$ cat config.mk
export PLATFORM = asap7
export DESIGN_NAME = seg7_scan_mux
export DESIGN_NICKNAME = d
export VERILOG_FILES = /design/src/rtl/seg7_scan_mux.sv
export SDC_FILE = /design/constraint.sdc
export NUM_CORES = 1
export LEC_CHECK = 0
export BUFFER_PORTS_ARGS = -buffer_cell BUFx2_ASAP7_75t_R
export CAP_MARGIN = 20
export CELL_PAD_IN_SITES_DETAIL_PLACEMENT = 1
export CELL_PAD_IN_SITES_GLOBAL_PLACEMENT = 1
export CORE_ASPECT_RATIO = 0.5
export CORE_MARGIN = 2
export CORE_UTILIZATION = 40
export CORNER = WC
export CTS_BUF_LIST = BUFx4_ASAP7_75t_R
export DETAILED_ROUTE_END_ITERATION = 10
export GPL_ROUTABILITY_DRIVEN = 1
export PLACE_DENSITY = 0.74
export SYNTH_ARGS = -nofsm -noshare
export SYNTH_HDL_FRONTEND = slang
export SYNTH_SLANG_ARGS = --single-unit
$ cat constraint.sdc
# times in ps, capacitances in fF
create_clock -name clk -period 1470 [get_ports clk]
set_input_delay 220.5 -clock clk [delete_from_list [all_inputs] [get_ports clk]]
set_output_delay 220.5 -clock clk [all_outputs]
set_load 2 [all_outputs]
$ cat src/rtl/seg7_scan_mux.sv
// Four-digit multiplexed seven-segment driver; the divided scan clock is sampled as data.
// Define SEG7_LEAD_ZERO_BLANK_EN to blank leading zero digits 3..1 (digit 0 is always shown).
module seg7_scan_mux #(
   parameter int SYNC_STAGES  = 2,
   parameter int BLANK_CYCLES = 16
) (
   input  logic        clk,
   input  logic        rst_n,
   input  logic        scan_clk,
   input  logic        en,
   input  logic [15:0] value,
   input  logic [3:0]  dp_in,
   output logic [3:0]  an,
   output logic [6:0]  seg,
   output logic        dp
);

   localparam int CNT_W    = (BLANK_CYCLES > 1) ? $clog2(BLANK_CYCLES) : 1;
   localparam int CNT_LAST = (BLANK_CYCLES > 0) ? (BLANK_CYCLES - 1) : 0;

   typedef enum logic [1:0] {
      ST_IDLE  = 2'd0,
      ST_BLANK = 2'd1,
      ST_DRIVE = 2'd2
   } state_t;

   // With blanking disabled a tick lands directly on the next digit.
   localparam state_t TICK_DST = (BLANK_CYCLES == 0) ? ST_DRIVE : ST_BLANK;

   logic [SYNC_STAGES-1:0] r_sync;
   logic                   r_hist;
   state_t                 r_state;
   logic [1:0]             r_idx;
   logic [CNT_W-1:0]       r_cnt;
   logic [15:0]            r_snap_val;
   logic [3:0]             r_snap_dp;
   logic [3:0]             r_an;
   logic [6:0]             r_seg;
   logic                   r_dp;

   logic                   w_tick;
   state_t                 w_state_nxt;
   logic [1:0]             w_idx_nxt;
   logic [CNT_W-1:0]       w_cnt_nxt;
   logic                   w_snap_load;
   logic [15:0]            w_snap_val_nxt;
   logic [3:0]             w_snap_dp_nxt;
   logic [3:0]             w_nib;
   logic [3:0]             w_an_nxt;
   logic [6:0]             w_seg_nxt;
   logic                   w_dp_nxt;

   function automatic logic [6:0] hex7(input logic [3:0] nib);
      logic [6:0] s;
      case (nib)
         4'h0:    s = 7'h40;
         4'h1:    s = 7'h79;
         4'h2:    s = 7'h24;
         4'h3:    s = 7'h30;
         4'h4:    s = 7'h19;
         4'h5:    s = 7'h12;
         4'h6:    s = 7'h02;
         4'h7:    s = 7'h78;
         4'h8:    s = 7'h00;
         4'h9:    s = 7'h10;
         4'hA:    s = 7'h08;
         4'hB:    s = 7'h03;
         4'hC:    s = 7'h46;
         4'hD:    s = 7'h21;
         4'hE:    s = 7'h06;
         4'hF:    s = 7'h0E;
         default: s = 7'h7F;
      endcase
      return s;
   endfunction

`ifdef SEG7_LEAD_ZERO_BLANK_EN
   // A digit is a leading zero when it and every more significant nibble are zero.
   function automatic logic lead_blank(input logic [15:0] val, input logic [1:0] idx);
      logic b;
      case (idx)
         2'd1:    b = (val[15:4] == 12'h000);
         2'd2:    b = (val[15:8] == 8'h00);
         2'd3:    b = (val[15:12] == 4'h0);
         default: b = 1'b0;
      endcase
      return b;
   endfunction
`endif

   assign w_tick = r_sync[SYNC_STAGES-1] & ~r_hist;
   assign an     = r_an;
   assign seg    = r_seg;
   assign dp     = r_dp;

   // Synchronizer chain plus edge history for the scan clock.
   always_ff @(posedge clk or negedge rst_n) begin
      if (!rst_n) begin
         r_sync <= '0;
         r_hist <= 1'b0;
      end else begin
         r_sync <= {r_sync[SYNC_STAGES-2:0], scan_clk};
         r_hist <= r_sync[SYNC_STAGES-1];
      end
   end

   // State, digit index, blank counter and frame snapshot.
   always_ff @(posedge clk or negedge rst_n) begin
      if (!rst_n) begin
         r_state    <= ST_IDLE;
         r_idx      <= 2'd0;
         r_cnt      <= '0;
         r_snap_val <= 16'h0000;
         r_snap_dp  <= 4'h0;
      end else begin
         r_state    <= w_state_nxt;
         r_idx      <= w_idx_nxt;
         r_cnt      <= w_cnt_nxt;
         r_snap_val <= w_snap_val_nxt;
         r_snap_dp  <= w_snap_dp_nxt;
      end
   end

   // Next-state logic; en low overrides any pending tick.
   always_comb begin
      w_state_nxt = r_state;
      w_idx_nxt   = r_idx;
      w_cnt_nxt   = r_cnt;
      w_snap_load = 1'b0;
      if (!en) begin
         w_state_nxt = ST_IDLE;
         w_idx_nxt   = 2'd0;
         w_cnt_nxt   = '0;
      end else begin
         case (r_state)
            ST_IDLE: begin
               w_idx_nxt = 2'd0;
               w_cnt_nxt = '0;
               if (w_tick) begin
                  w_snap_load = 1'b1;
                  w_state_nxt = TICK_DST;
               end else begin
                  w_state_nxt = ST_IDLE;
               end
            end
            ST_BLANK: begin
               if (w_tick) begin
                  w_idx_nxt   = r_idx + 2'd1;
                  w_snap_load = (r_idx == 2'd3);
                  w_cnt_nxt   = '0;
               end else if (r_cnt == CNT_W'(CNT_LAST)) begin
                  w_state_nxt = ST_DRIVE;
                  w_cnt_nxt   = '0;
               end else begin
                  w_cnt_nxt = r_cnt + CNT_W'(1);
               end
            end
            ST_DRIVE: begin
               if (w_tick) begin
                  w_idx_nxt   = r_idx + 2'd1;
                  w_snap_load = (r_idx == 2'd3);
                  w_cnt_nxt   = '0;
                  w_state_nxt = TICK_DST;
               end else begin
                  w_state_nxt = ST_DRIVE;
               end
            end
            default: begin
               w_state_nxt = ST_IDLE;
               w_idx_nxt   = 2'd0;
               w_cnt_nxt   = '0;
            end
         endcase
      end
   end

   // Outputs are decoded from the next state so they change on the same edge as the state.
   always_comb begin
      w_snap_val_nxt = w_snap_load ? value : r_snap_val;
      w_snap_dp_nxt  = w_snap_load ? dp_in : r_snap_dp;
      w_nib          = w_snap_val_nxt[{w_idx_nxt, 2'b00} +: 4];
      w_an_nxt       = 4'hF;
      w_seg_nxt      = 7'h7F;
      w_dp_nxt       = 1'b1;
      if (w_state_nxt == ST_DRIVE) begin
         w_an_nxt = ~(4'b0001 << w_idx_nxt);
`ifdef SEG7_LEAD_ZERO_BLANK_EN
         if (lead_blank(w_snap_val_nxt, w_idx_nxt)) begin
            w_seg_nxt = 7'h7F;
         end else begin
            w_seg_nxt = hex7(w_nib);
         end
`else
         w_seg_nxt = hex7(w_nib);
`endif
         w_dp_nxt = ~w_snap_dp_nxt[w_idx_nxt];
      end else begin
         w_an_nxt  = 4'hF;
         w_seg_nxt = 7'h7F;
         w_dp_nxt  = 1'b1;
      end
   end

   // Output registers.
   always_ff @(posedge clk or negedge rst_n) begin
      if (!rst_n) begin
         r_an  <= 4'hF;
         r_seg <= 7'h7F;
         r_dp  <= 1'b1;
      end else begin
         r_an  <= w_an_nxt;
         r_seg <= w_seg_nxt;
         r_dp  <= w_dp_nxt;
      end
   end

endmodule

=== After elaboration in Yosys (flattened, before gate mapping) ===
Memory sizes are Yosys's and may differ from the RTL's.
Index checks and enable logic that the tools add are counted.

* Magnitude comparators: 1
* Bitwise logic cells: 4
* Reductions and logical operators: 2
* Equal/unequal tests: 6
* Multiplexer cells: 25
* $add $sub $neg: 2
* Shifts and indexed selects: 2

{| class="wikitable"
|+ Operator list
! kind !! number
|-
| 4-bit 2-to-1 mux || 6
|-
| 16-bit 2-to-1 mux || 1
|-
| 16-bit by 5-bit indexed part select with 4-bit output || 1
|-
| 2-bit 2-to-1 mux || 7
|-
| 4-bit one-hot mux with 2 select lines || 1
|-
| 7-bit 2-to-1 mux || 1
|-
| 2-bit == test (second input constant) || 3
|-
| 1-bit 2-to-1 mux || 6
|-
| 2-bit one-hot mux with 3 select lines || 1
|-
| 4-bit by 1-bit adder with 4-bit output (second input constant) || 1
|-
| 4-bit == test (second input constant) || 1
|-
| 4-bit inverter || 1
|-
| 1-bit by 2-bit << shifter with 4-bit output (first input constant) || 1
|-
| 2-bit by 3-bit less-than comparator with 1-bit output (second input constant) || 1
|-
| 3-bit inequality test (second input constant) || 1
|-
| 2-bit by 1-bit adder with 2-bit output (second input constant) || 1
|-
| 1-bit binary-select mux with 2-bit select || 1
|-
| 2-bit by 1-bit == test with 1-bit output (second input constant) || 1
|-
| 2-bit zero test || 1
|-
| 1-bit inverter || 2
|-
| 1-bit one-hot mux with 2 select lines || 1
|-
| 2-bit OR reduction || 1
|-
| 1-bit AND || 1
|}

* Output and inout port bits: 12
* ROM bits: 112
* Memories kept: 1
* Flip-flop bits (word level): 43
* Word-level logic and storage cells: 53

{| class="wikitable"
|+ Memories
! name !! words !! width !! rd ports !! clocked after Yosys merged registers in !! write ports !! line !! source
|-
| (no name shown) || 16 || 7 || 1 || 0 || 0 || 55 || <nowiki>case (nib)</nowiki>
|}

=== Longest topological paths before layout ===
Gate-level depths: netlist (run 1).

* Depth after elaboration: 10
* Depth in mapped cells: 10
* Mapped depth without buffers: 7

=== Worst setup path after synthesis (run 1) ===
No wires, ideal clock.

* Path kind: input to register
* Start: input en
* End: register r_seg[0] (netlist: seg[0])
* Library setup time: 34.6 ps
* Cell stages on the path: 10
* Buffers on the path: 3
* Data arrival time: 608.4 ps
* Setup slack: 827.0 ps
* Data required time: 1,435.4 ps
* Path through: BUFx6f INVx1 OR3x1 BUFx6f BUFx3 OA21x2 OA31x2 AOI211x1 AO211x2 OA31x2

* Longest elaborated chain between the ends: 5
* Elaborated cells on any way between the ends: 8

{| class="wikitable"
|+ RTL lines
! element !! line !! source
|-
| from (decl) || 10 || <nowiki>input logic en,</nowiki>
|-
| 1-bit 2-to-1 mux || 130 || <nowiki>if (!en) begin</nowiki>
|-
| 16-bit 2-to-1 mux || 179 || <nowiki>w_snap_val_nxt = w_snap_load ? value : r_snap_val;</nowiki>
|-
| 16-bit by 5-bit indexed part select with 4-bit output || 181 || <nowiki>w_nib = w_snap_val_nxt[{w_idx_nxt, 2'b00} +: 4];</nowiki>
|-
| memory 16 x 7 bit || n/a ||
|-
| 7-bit 2-to-1 mux (*) || 185 || <nowiki>if (w_state_nxt == ST_DRIVE) begin</nowiki>
|-
| via w_seg_nxt[0] || 50 || <nowiki>logic [6:0] w_seg_nxt;</nowiki>
|-
| to (signal assigned) || 212 || <nowiki>r_seg <= w_seg_nxt;</nowiki>
|-
| to (decl) || 38 || <nowiki>logic [6:0] r_seg;</nowiki>
|}

Mark *: on every way through the listed nets, which the timed path passes. The rest lies on a longest branch.
A chain may end at the register's enable or synchronous reset.

=== Worst setup path after layout (run 1) ===
Ends and elaborated chain as after synthesis.

==> impl_results.md, run 1 <==
* Status: finished, final reports clean
* Root Driver: BUFx4
* Overall via count from detail_route at approximately 2.5k
* Resize count post-CTS at 0
* Vias in the first global route at around 2.2k
* GRT Util Overall at just under 5%
* CP Launch Type: input pin
* Clk_skew at 5.01 ps
* Max-slew violation count at 0
* Area added between synthesis and finish at 16.1%
* Async set or reset register ratio after synthesis at 100%
* Area contributors post-synth: DFFASRHQNx1 47%, OA21x2 6.7%, INVx1 3.5%, NAND2x1 3.5%, OAI21x1 3.4%
* Bufs on Longest Clock Path at 2
* Final Cycle Share at between 40% and 50%
* Diode count at 0
* Yosys warns at 1
* Reg2Reg Launch Point: r_hist
* Effective utilization at floorplan at between 40% and 50%
* Total gr overflow at 0
* Worst R2R Path Depth at 7
* Total wire length at 734 µm
* CTS Hold Bufs at 0
* Distinct cell type count after synthesis at 36
* CTS buffer count at 5
* Port-buffer cells at 35
* DR vias/cell at between 6 and 7
* Tightest Hold Check Type: reg -> reg
* Lkg Pwr at around 360 nW
* Clock transition at path regs at between 30 and 40 ps
* Max-slew headroom at roughly 27%
* Num rows at 23
* Footprint of the multi-input gates at about 16 µm²
* Area leader, netlist: DFFASRHQNx1
* Worst skew pair latency at ~84 ps
* Total power per unit cell area at 1650 mW/mm²
* # setup viols final at 0
* Max frequency at 1530 MHz
* Critical path type: in -> reg
* Maximum vdd drop at 0.000614 V
* Hold path startpoint: r_sync[0]
* Min cycle time layout at roughly 650 ps
* Num Clock Sinks at 43
* Share of layout cells above drive strength 1 at between 30 and 40%
* DRT iter0 DRCs at 74
* Final std cells w/o fill at roughly 350
* CTS tree: built
* Number of I/O pins at 36
* Fin util at 49.6%
* Crit path capture type: flip-flop
* Die ar. at roughly 180 µm²
* Worst path required time at between 1500 and 2000 ps
* Worst Tran Pin Value at 234 ps
* Routed len/inst at 2.09 µm
* RSZ-0062 raised after global routing: false
* R2R setup slack at around 850 ps
* Setup TNS at 0 ps
* DIE WIDTH at between 15 and 20 µm
* Core Box Area at just over 80 µm²
* Placer congestion estimate at around 0.52
* Largest net degree at the start of global routing at 26
* Overall power consumption at between 60 and 70 µW
* TritonRoute pass-1 iters at 4
* First-pass GRT wire length at ~1.2 mm
* Worst Path Max Fanout at 18
* Die height at around 11 µm
* Syn Std Cell Area at ~35 µm²
* Synth Area per Inst at between 0.15 and 0.2 µm²
* Register area at between 15 and 20 µm²
* Post-CTS Setup Inserts at 0
* DRC viols at 0
* CP endpoint: seg[0]
* Register area share after synthesis at a little under half
* Crit path from: en
* Max_cap viols at 0
* Total Nets Final at 329
* Fillers at about 550
* CP arrival at 707 ps
* Final Hold Fails at 0
* Placed cells at approximately 340
* Worst R2R End: seg[0]
* Antenna violation net count after detailed routing at 0
* Flops & latches, synth at 43
* Final HPWL DP at around 570 µm
* CTS H-Tree Depth at 2
* Area share of the largest cell type after synthesis at between 40% and 50%
* WHS at about 70 ps
* Cells after Synth at between 200 and 250
* Synth Flop Type: DFFASRHQNx1
layout by cell type (no fill, tap or decap), drive strengths merged, types with 3 or more instances in the layout:
cell type  count
DFFASRHQN     43
TIEHI         43
BUF           43
INV           32
OA21          23
NAND2         15
OR3           11
AO21          10
OAI21         10
AND2          10
AND3           7
OR2            6
OR4            5
AO221          5
AND4           5
NOR2           4
OA211          4
AO32           4
AO211          3
MAJ            3
OA22           3
through the flow:
step                      worst slack (ps)  area [µm²]
after floorplan                        827        36.6
after global placement                 739        39.6
after detailed placement               731        39.6
after CTS                              824        40.4
after global routing                   806        40.4
final                                  818        40.4
synthesized netlist by cell type, types with 2 or more instances:
master and n:
BUFx2 5, OR3x1 11, AO211x2 3, AND3x1 7, DFFASRHQNx1 43, NOR2x1 4, NAND2x1 14, AND2x2 10
OA31x2 2, MAJx2 3, AO32x1 4, BUFx6f 4, AO221x1 5, OAI22x1 2, OA22x2 3, OA211x2 4
OR4x1 5, OR2x2 6, AO21x1 10, NAND3x1 2, INVx1 28, INVx2 2, OA21x2 23, AOI21x1 2
AOI221x1 2, OAI21x1 10, NOR3x1 2, AND4x1 5
worst min-delay path by stage:
stage                     cells past startpoint  slack (ps)         to
after floorplan                               1          67  r_sync[1]
after global placement                        1          68  r_sync[1]
after detailed placement                      1          70  r_sync[1]
after CTS                                     1          70  r_sync[1]
after global routing                          1          70  r_sync[1]
final                                         1          69  r_sync[1]
logic make-up after synthesis:
| family | share of synthesized area [%] |
|---|---|
| AOI/OAI and AO/OA | 25.5 |
| xor gates and xnor gates | 0.964 |
| adders and majority gates | 1.13 |
| buffers and inverters | 6.83 |
| DFF | 46.9 |
| other | 0.126 |
| and+or+nand+nor | 18.6 |
power breakdown:
part,internal (mW),leakage (nW),switching (mW),total (mW)
clock,0.00622,12.0,0.00908,0.0153
sequential,0.0276,113,0.00203,0.0297
combinational,0.0101,238,0.0111,0.0215
total,0.0439,362,0.0223,0.0665
routing by layer:
metal / vias up / global-route usage [%] / wire length (µm)
M1: 911 / - / -
M2: 1392 / 10.8 / 297
M3: 113 / 9.81 / 360
M4: 35 / 2.03 / 52
M5: 2 / 1.37 / 23
M6: 0 / 0 / 0
M7: - / 0 / 0
final cells by class:
| type | count | area share, % |
|---|---|---|
| clock buffer | 6 | 1.52 |
| clock inverter | 2 | 0.361 |
| inverter | 30 | 3.32 |
| multi-input combinational | 145 | 39.8 |
| sequential | 43 | 40.4 |
| tap | 46 | 3.32 |
| tie | 43 | 4.66 |
| timing repair buffer | 37 | 6.68 |
worst max-delay path: stages:
cell	delay, ps
BUFx2	40
INVx1	19
OR3x1	117
OR3x1	77
AO32x1	63
AOI211x1	64
AO211x2	59
OA31x2	40
sequential cells by signal, summed over array words and instances (netlist names):
| signal | flops |
|---|---|
| r_snap_val | 16 |
| seg | 7 |
| an | 4 |
| r_cnt | 4 |
| r_snap_dp | 4 |
| r_idx | 2 |
| r_state | 2 |
| r_sync | 2 |
| dp | 1 |
| r_hist | 1 |
Note: power is estimated with default switching activity, not from simulation.
==> inputs of run 2 (changes only) <==
--- a/config.mk
+++ b/config.mk
@@ -16,7 +16,7 @@
 export CTS_BUF_LIST = BUFx4_ASAP7_75t_R
 export DETAILED_ROUTE_END_ITERATION = 10
 export GPL_ROUTABILITY_DRIVEN = 1
-export PLACE_DENSITY = 0.74
+export PLACE_DENSITY = 0.77
 export SYNTH_ARGS = -nofsm -noshare
 export SYNTH_HDL_FRONTEND = slang
 export SYNTH_SLANG_ARGS = --single-unit
==> constraint.sdc (replaced) <==
# times in ps, capacitances in fF
create_clock -name clk -period 580 [get_ports clk]
set_input_delay 87 -clock clk [delete_from_list [all_inputs] [get_ports clk]]
set_output_delay 87 -clock clk [all_outputs]
set_load 2 [all_outputs]
==> run 2 against run 1 <==
- critical path depth down 1
- via count grew 2.2%
- wire length increased by 1.6%
- core utilization up 1.2 points
- die area is the same
- worst setup slack got worse by 790 ps
- sequential share of layout area shrank 0.93 points
- worst hold slack lost 42 ps
- sequential power rose to 2.5 times the previous value
- cell count rose by 3.7%
- total power rose to 2.5 times the previous value
- first-iteration DRC count fell by 27%
==> impl_results.md, run 2 (synthesis results as in run 1) <==
* Crit path capture type: flip-flop
* Area added between synthesis and finish at 18.8%
* Die ar. at about 180 µm²
* Most flops, register: r_snap_val
* Status: finished, final reports clean
* Max FFs per register at 16
* Worst slack at placement at roughly 21 ps
* Setup TNS at 0 ps
* DRT iter0 DRCs at 54
* Slack of the critical path at 25.7 ps
* Max_cap viols at 0
* Final Cycle Share at roughly 96%
* Diode count at 0
* Num rows at 23
* DIE WIDTH at around 17 µm
* Largest net degree at the start of global routing at 29
* Uppermost layer routed: M5
* GRT Util Overall at 5.12%
* Slowest stage delay, CP at roughly 120 ps
* Crit path max-delay cell type: DFFASRHQNx1
* Placer congestion estimate at approximately 0.53
* Max-slew headroom at 31.6%
* Final HPWL DP at approximately 590 µm
* Clock transition at path regs at 38 ps
* Effective utilization at floorplan at between 40% and 50%
* CTS buffer count at 5
* Port-buffer cells at 35
* Commonest non-fill, non-tap cell in the layout: BUFx2
* Lkg Pwr at between 300 and 400 nW
* # setup viols final at 0
* Worst Tran Pin Value at 219 ps
* Root Driver: BUFx4
* Antenna violation net count after detailed routing at 0
* Bufs on Longest Clock Path at 2
* Worst skew pair latency at about 84 ps
* Num Clock Sinks at 43
* Vias in the first global route at about 2.3k
* RSZ-0062 raised after global routing: false
* Max frequency at about 1800 MHz
* Total Nets Final at around 340
* Crit-path cells: XOR2x2, NAND2x2, OR4x1, OA22x2, AOI211x1, AO211x2, OA31x2
* Worst path required time at about 640 ps
* Total gr overflow at 0
* Tightest Hold Check Type: in -> reg
* Max-slew violation count at 0
* Number of I/O pins at 36
* Routed len/inst at 2.04 µm
* Total wire length at approximately 750 µm
* First-pass GRT wire length at about 1.2 mm
* Total power per unit cell area at 4050 mW/mm²
* Critical path type: reg -> reg
* Final Hold Fails at 0
* Most frequent cells in the layout: 47 x BUFx2, 43 x DFFASRHQNx1, 43 x TIEHIx1
* Maximum vdd drop at approximately 0.0015 V
* Overall via count from detail_route at 2,506
* Min cycle time layout at ~550 ps
* Clk_skew at about 5.9 ps
* CP Launch Type: flip-flop
* DRC viols at 0
* CTS tree: built
* Share of layout cells above drive strength 1 at 36.7%
* TritonRoute pass-1 iters at 2
* CP arrival at approximately 610 ps
* Routed wl M3 at around 350 µm
* Worst Path Max Fanout at 10
* M4 WL at around 67 µm
* M2 WL at just under 300 µm
* Die height at between 10 and 15 µm
* DR vias/cell at ~7
* Core Box Area at 81.5 µm²
* CTS H-Tree Depth at 2
[run 2: stage by stage]
step                power [mW]  cells  utilization, %  area, µm²  hold WS (ps)
floorplan                0.123    271               -       36.6          44.2
global placement         0.131    355            49.6       40.4          67.4
detailed placement       0.132    355            49.6       40.4          69.1
CTS                      0.168    364            50.6       41.2          24.3
global route             0.174    365            50.7       41.3          21.5
finish                   0.167    365            50.7       41.3          26.9
[run 2: layout make-up]
class,count,area (µm²)
Timing Repair Buffer,50,3.69
Clock buffer,5,0.510
Fill cell,573,40.2
Clock inverter,3,0.190
Multi-Input combinational cell,145,16.1
Tap cell,46,1.34
Inverter,30,1.34
Sequential cell,43,16.3
Tie cell,43,1.88
[run 2: final timing paths]
path                            start       endpoint  slack, ps  cells after the start
setup / recovery           r_state[0]         seg[0]         26                      7
hold / removal               scan_clk      r_sync[0]         27                      2
setup reg to reg           r_state[0]         seg[0]         26                      7
hold reg to reg             r_sync[0]      r_sync[1]         69                      1
max in group asynchronous       rst_n   r_snap_dp[1]        385                      2
min in group asynchronous       rst_n  r_snap_val[1]         36                      1
[run 2: routing by layer]
layer  vias to the layer above  GRT usage, %
M1                         937             -
M5                           0          1.90
M6                           0             0
M2                        1395          11.8
M4                          32          2.05
M7                           -             0
M3                         142          9.31
[run 2: worst max-delay path, delay by kind of cell (launching register included)]
kind / cells / cell delay [ps]
flops: 1 / 119
simple gates: 2 / 123
xor+xnor: 1 / 71
compound gates: 4 / 212
[run 2: report_power, final]
group	switching, mW	total [mW]	internal [mW]
Sequential	0.00486	0.0749	0.0699
Combinational	0.0291	0.0564	0.0271
Clock	0.0225	0.0360	0.0135
Total	0.0564	0.167	0.111
[run 2: timing repair]
action | CTS | global route
setup buffers | 0 | 1
hold buffers | 1 | 0
setup endpoints to repair | 0 | 2
endpoints found under the hold margin | 1 | 0
gates resized for setup | 0 | 2
==> inputs of run 3 (changes only) <==
--- a/config.mk
+++ b/config.mk
@@ -5,18 +5,19 @@
 export SDC_FILE = /design/constraint.sdc
 export NUM_CORES = 1
 export LEC_CHECK = 0
+export ABC_AREA = 1
 export BUFFER_PORTS_ARGS = -buffer_cell BUFx2_ASAP7_75t_R
 export CAP_MARGIN = 20
 export CELL_PAD_IN_SITES_DETAIL_PLACEMENT = 1
 export CELL_PAD_IN_SITES_GLOBAL_PLACEMENT = 1
 export CORE_ASPECT_RATIO = 0.5
 export CORE_MARGIN = 2
-export CORE_UTILIZATION = 40
+export CORE_UTILIZATION = 35
 export CORNER = WC
 export CTS_BUF_LIST = BUFx4_ASAP7_75t_R
 export DETAILED_ROUTE_END_ITERATION = 10
 export GPL_ROUTABILITY_DRIVEN = 1
-export PLACE_DENSITY = 0.77
+export PLACE_DENSITY = 0.7
 export SYNTH_ARGS = -nofsm -noshare
 export SYNTH_HDL_FRONTEND = slang
 export SYNTH_SLANG_ARGS = --single-unit
==> run 3 against run 2 <==
- fmax down 0.69%
- via count up 9.9%
- core utilization down 6.4 points
- combinational power up 20%
- clock skew down 0.97 ps
- sequential share of layout area down 5.7 points
- register-to-register slack worse by 4 ps
- global-route usage down 0.50 points
- worst hold slack worse by 0.82 ps
==> impl_results.md, run 3 <==
* DRC viols at 0
* Area contributors post-synth: DFFASRHQNx1 41%, NAND2x1 12%, OAI21x1 9.7%, AOI21x1 6.5%, INVx1 5.1%
* Largest net degree at the start of global routing at 25
* GRT Util Overall at 4.63%
* Worst path required time at between 600 and 700 ps
* Max_cap viols at 0
* Cells after Synth at about 290
* Root Driver: BUFx4
* Slowest stage delay, CP at between 100 and 150 ps
* Crit-path cells: INVx4, NAND2x2, XOR2x2, OAI21x1, BUFx6f, NAND2x1, NAND2x1, NOR2x2, NOR2x1, INVx1, NAND2x1, NAND2x1, NAND2x1
* CTS H-Tree Depth at 2
* CTS tree: built
* CP Buf/Inv Count at 3
* Bufs on Longest Clock Path at 2
* Max frequency at ~1800 MHz
* Clock transition at path regs at about 37 ps
* Most frequent cell after synthesis: NAND2x1
* Crit path capture type: flip-flop
* Tightest Hold Check Type: in -> reg
* Worst Tran Pin Value at ~180 ps
* Antenna violation net count after detailed routing at 0
* CTS buffer count at 5
* Area share of the largest cell type after synthesis at 41.2%
* Share of layout cells above drive strength 1 at between 20% and 30%
* Routed len/inst at between 1.5 and 2 µm
* Die height at roughly 12 µm
* Yosys warns at 1
* Max-slew headroom at 43.0%
* Number of I/O pins at 36
* CP arrival at between 600 and 700 ps
* Final HPWL DP at about 660 µm
* Synth Area per Inst at ~0.14 µm²
* CP Launch Type: flip-flop
* Placed cells at between 400 and 500
* Crit-path most repeated cell: NAND2x1
* Flops & latches, synth at 43
* Status: finished, final reports clean
* Critical path type: reg -> reg
* Most flops, register: r_snap_val
* Overall via count from detail_route at approximately 2.8k
* Area leader, netlist: DFFASRHQNx1
* DRT iter0 DRCs at 69
* Num rows at 27
* Worst skew pair latency at 82 ps
* Num Clock Sinks at 43
* WHS at 26.1 ps
* Port-buffer cells at 35
* Total gr overflow at 0
* Total wire length at a little over 800 µm
* Synth Flop Type: DFFASRHQNx1
* Cell family with most CP delay: simple AND/OR/NAND/NOR gates
* Clk_skew at 4.94 ps
* Final Cycle Share at between 90 and 100%
* Max FFs per register at 16
* Worst R2R Path Depth at 13
* Effective utilization at floorplan at between 30% and 40%
* CP Depth at 13
* RSZ-0062 raised after global routing: true
* Syn Std Cell Area at about 40 µm²
* First-pass GRT wire length at roughly 1.3 mm
* Crit path max-delay cell type: DFFASRHQNx1
* Async set or reset register ratio after synthesis at 100%
* Most frequent cells in the layout: 57 x BUFx2, 53 x NAND2x1, 46 x INVx1
* Worst Path Max Fanout at 6
* Final Hold Fails at 0
* Core Box Area at 109 µm²
* Min cycle time layout at roughly 560 ps
* Vias in the first global route at 2,635
* Placer congestion estimate at between 0.5 and 0.6
* Total power per unit cell area at 3570 mW/mm²
* Hold Crit Depth at 2
* # setup viols final at 0
* Final std cells w/o fill at approximately 450
* Maximum vdd drop at 0.000957 V
* Diode count at 0
* Die ar. at 219 µm²
* Max-slew violation count at 0
* Commonest non-fill, non-tap cell in the layout: BUFx2
* DIE WIDTH at 19.0 µm
* Register area share after synthesis at ~40%
* Total Nets Final at ~420
* Distinct cell type count after synthesis at 27
* DR vias/cell at between 6 and 7
* Lkg Pwr at roughly 450 nW
* Area added between synthesis and finish at 22.2%
* TritonRoute pass-1 iters at 3
* Synth cell count leaders: 54 x NAND2x1, 46 x INVx1, 43 x DFFASRHQNx1
-- run 3: repair_timing --
item,4_1_cts,5_1_grt
hold buffers,1,0
setup buffers,0,14
endpoints found under the hold margin,1,0
setup endpoints to repair,2,6
gates resized for setup,1,6
pin swaps,0,6
-- run 3: area by class of cell --
type,count,area [µm²]
clock buffers,5,0.510
clock inverters,1,0.0875
fillers,729,60.7
inverters,50,2.30
multi-input cells,181,20.1
flip-flops and latches,43,16.3
well taps,54,1.57
tie cells,43,1.88
repair buffers,69,5.53
-- run 3: worst paths after layout --
path | slack, ps | to | startpoint
min reg2reg | 68 | r_sync[1] | r_sync[0]
max reg2reg | 22 | seg[3] | r_sync[1]
min | 26 | r_sync[0] | scan_clk
max | 22 | seg[3] | r_sync[1]
max in group asynchronous | 405 | seg[3] | rst_n
min in group asynchronous | 29 | r_snap_dp[0] | rst_n
-- run 3: kinds of logic after synthesis --
kind of cell,synth area share (%)
AO/OA/AOI/OAI,20.2
flip-flops,41.2
AND/OR/NAND/NOR,28.5
other,0.111
XOR/XNOR,1.62
buffers and inverters,8.40
-- run 3: per-layer routing --
metal | global-route usage, % | vias up | routed length (µm)
M5 | 1.49 | 0 | 32
M7 | 0 | - | 0
M4 | 1.31 | 35 | 47
M2 | 9.75 | 1552 | 317
M6 | 0 | 0 | 0
M3 | 9.80 | 108 | 429
M1 | - | 1060 | -
-- run 3: where the power goes --
group	internal [mW]	switching, mW
clock network	0.0130	0.0216
registers	0.0672	0.00296
logic	0.0253	0.0422
total	0.105	0.0668
-- run 3: per-stage QoR --
stage | power, mW | TNS, ps | cell area [µm²] | setup slack, ps | utilization [%]
6_report | 0.173 | 0 | 48.3 | 21.8 | 44.3
5_1_grt | 0.180 | -5.63 | 48.3 | -5.61 | 44.3
2_1_floorplan | 0.125 | 0 | 41.4 | 0.0991 | -
3_5_place_dp | 0.137 | 0 | 46.3 | 2.22 | 42.5
4_1_cts | 0.172 | 0 | 47.0 | 0.580 | 43.1
3_3_place_gp | 0.137 | 0 | 46.3 | 16.3 | 42.5
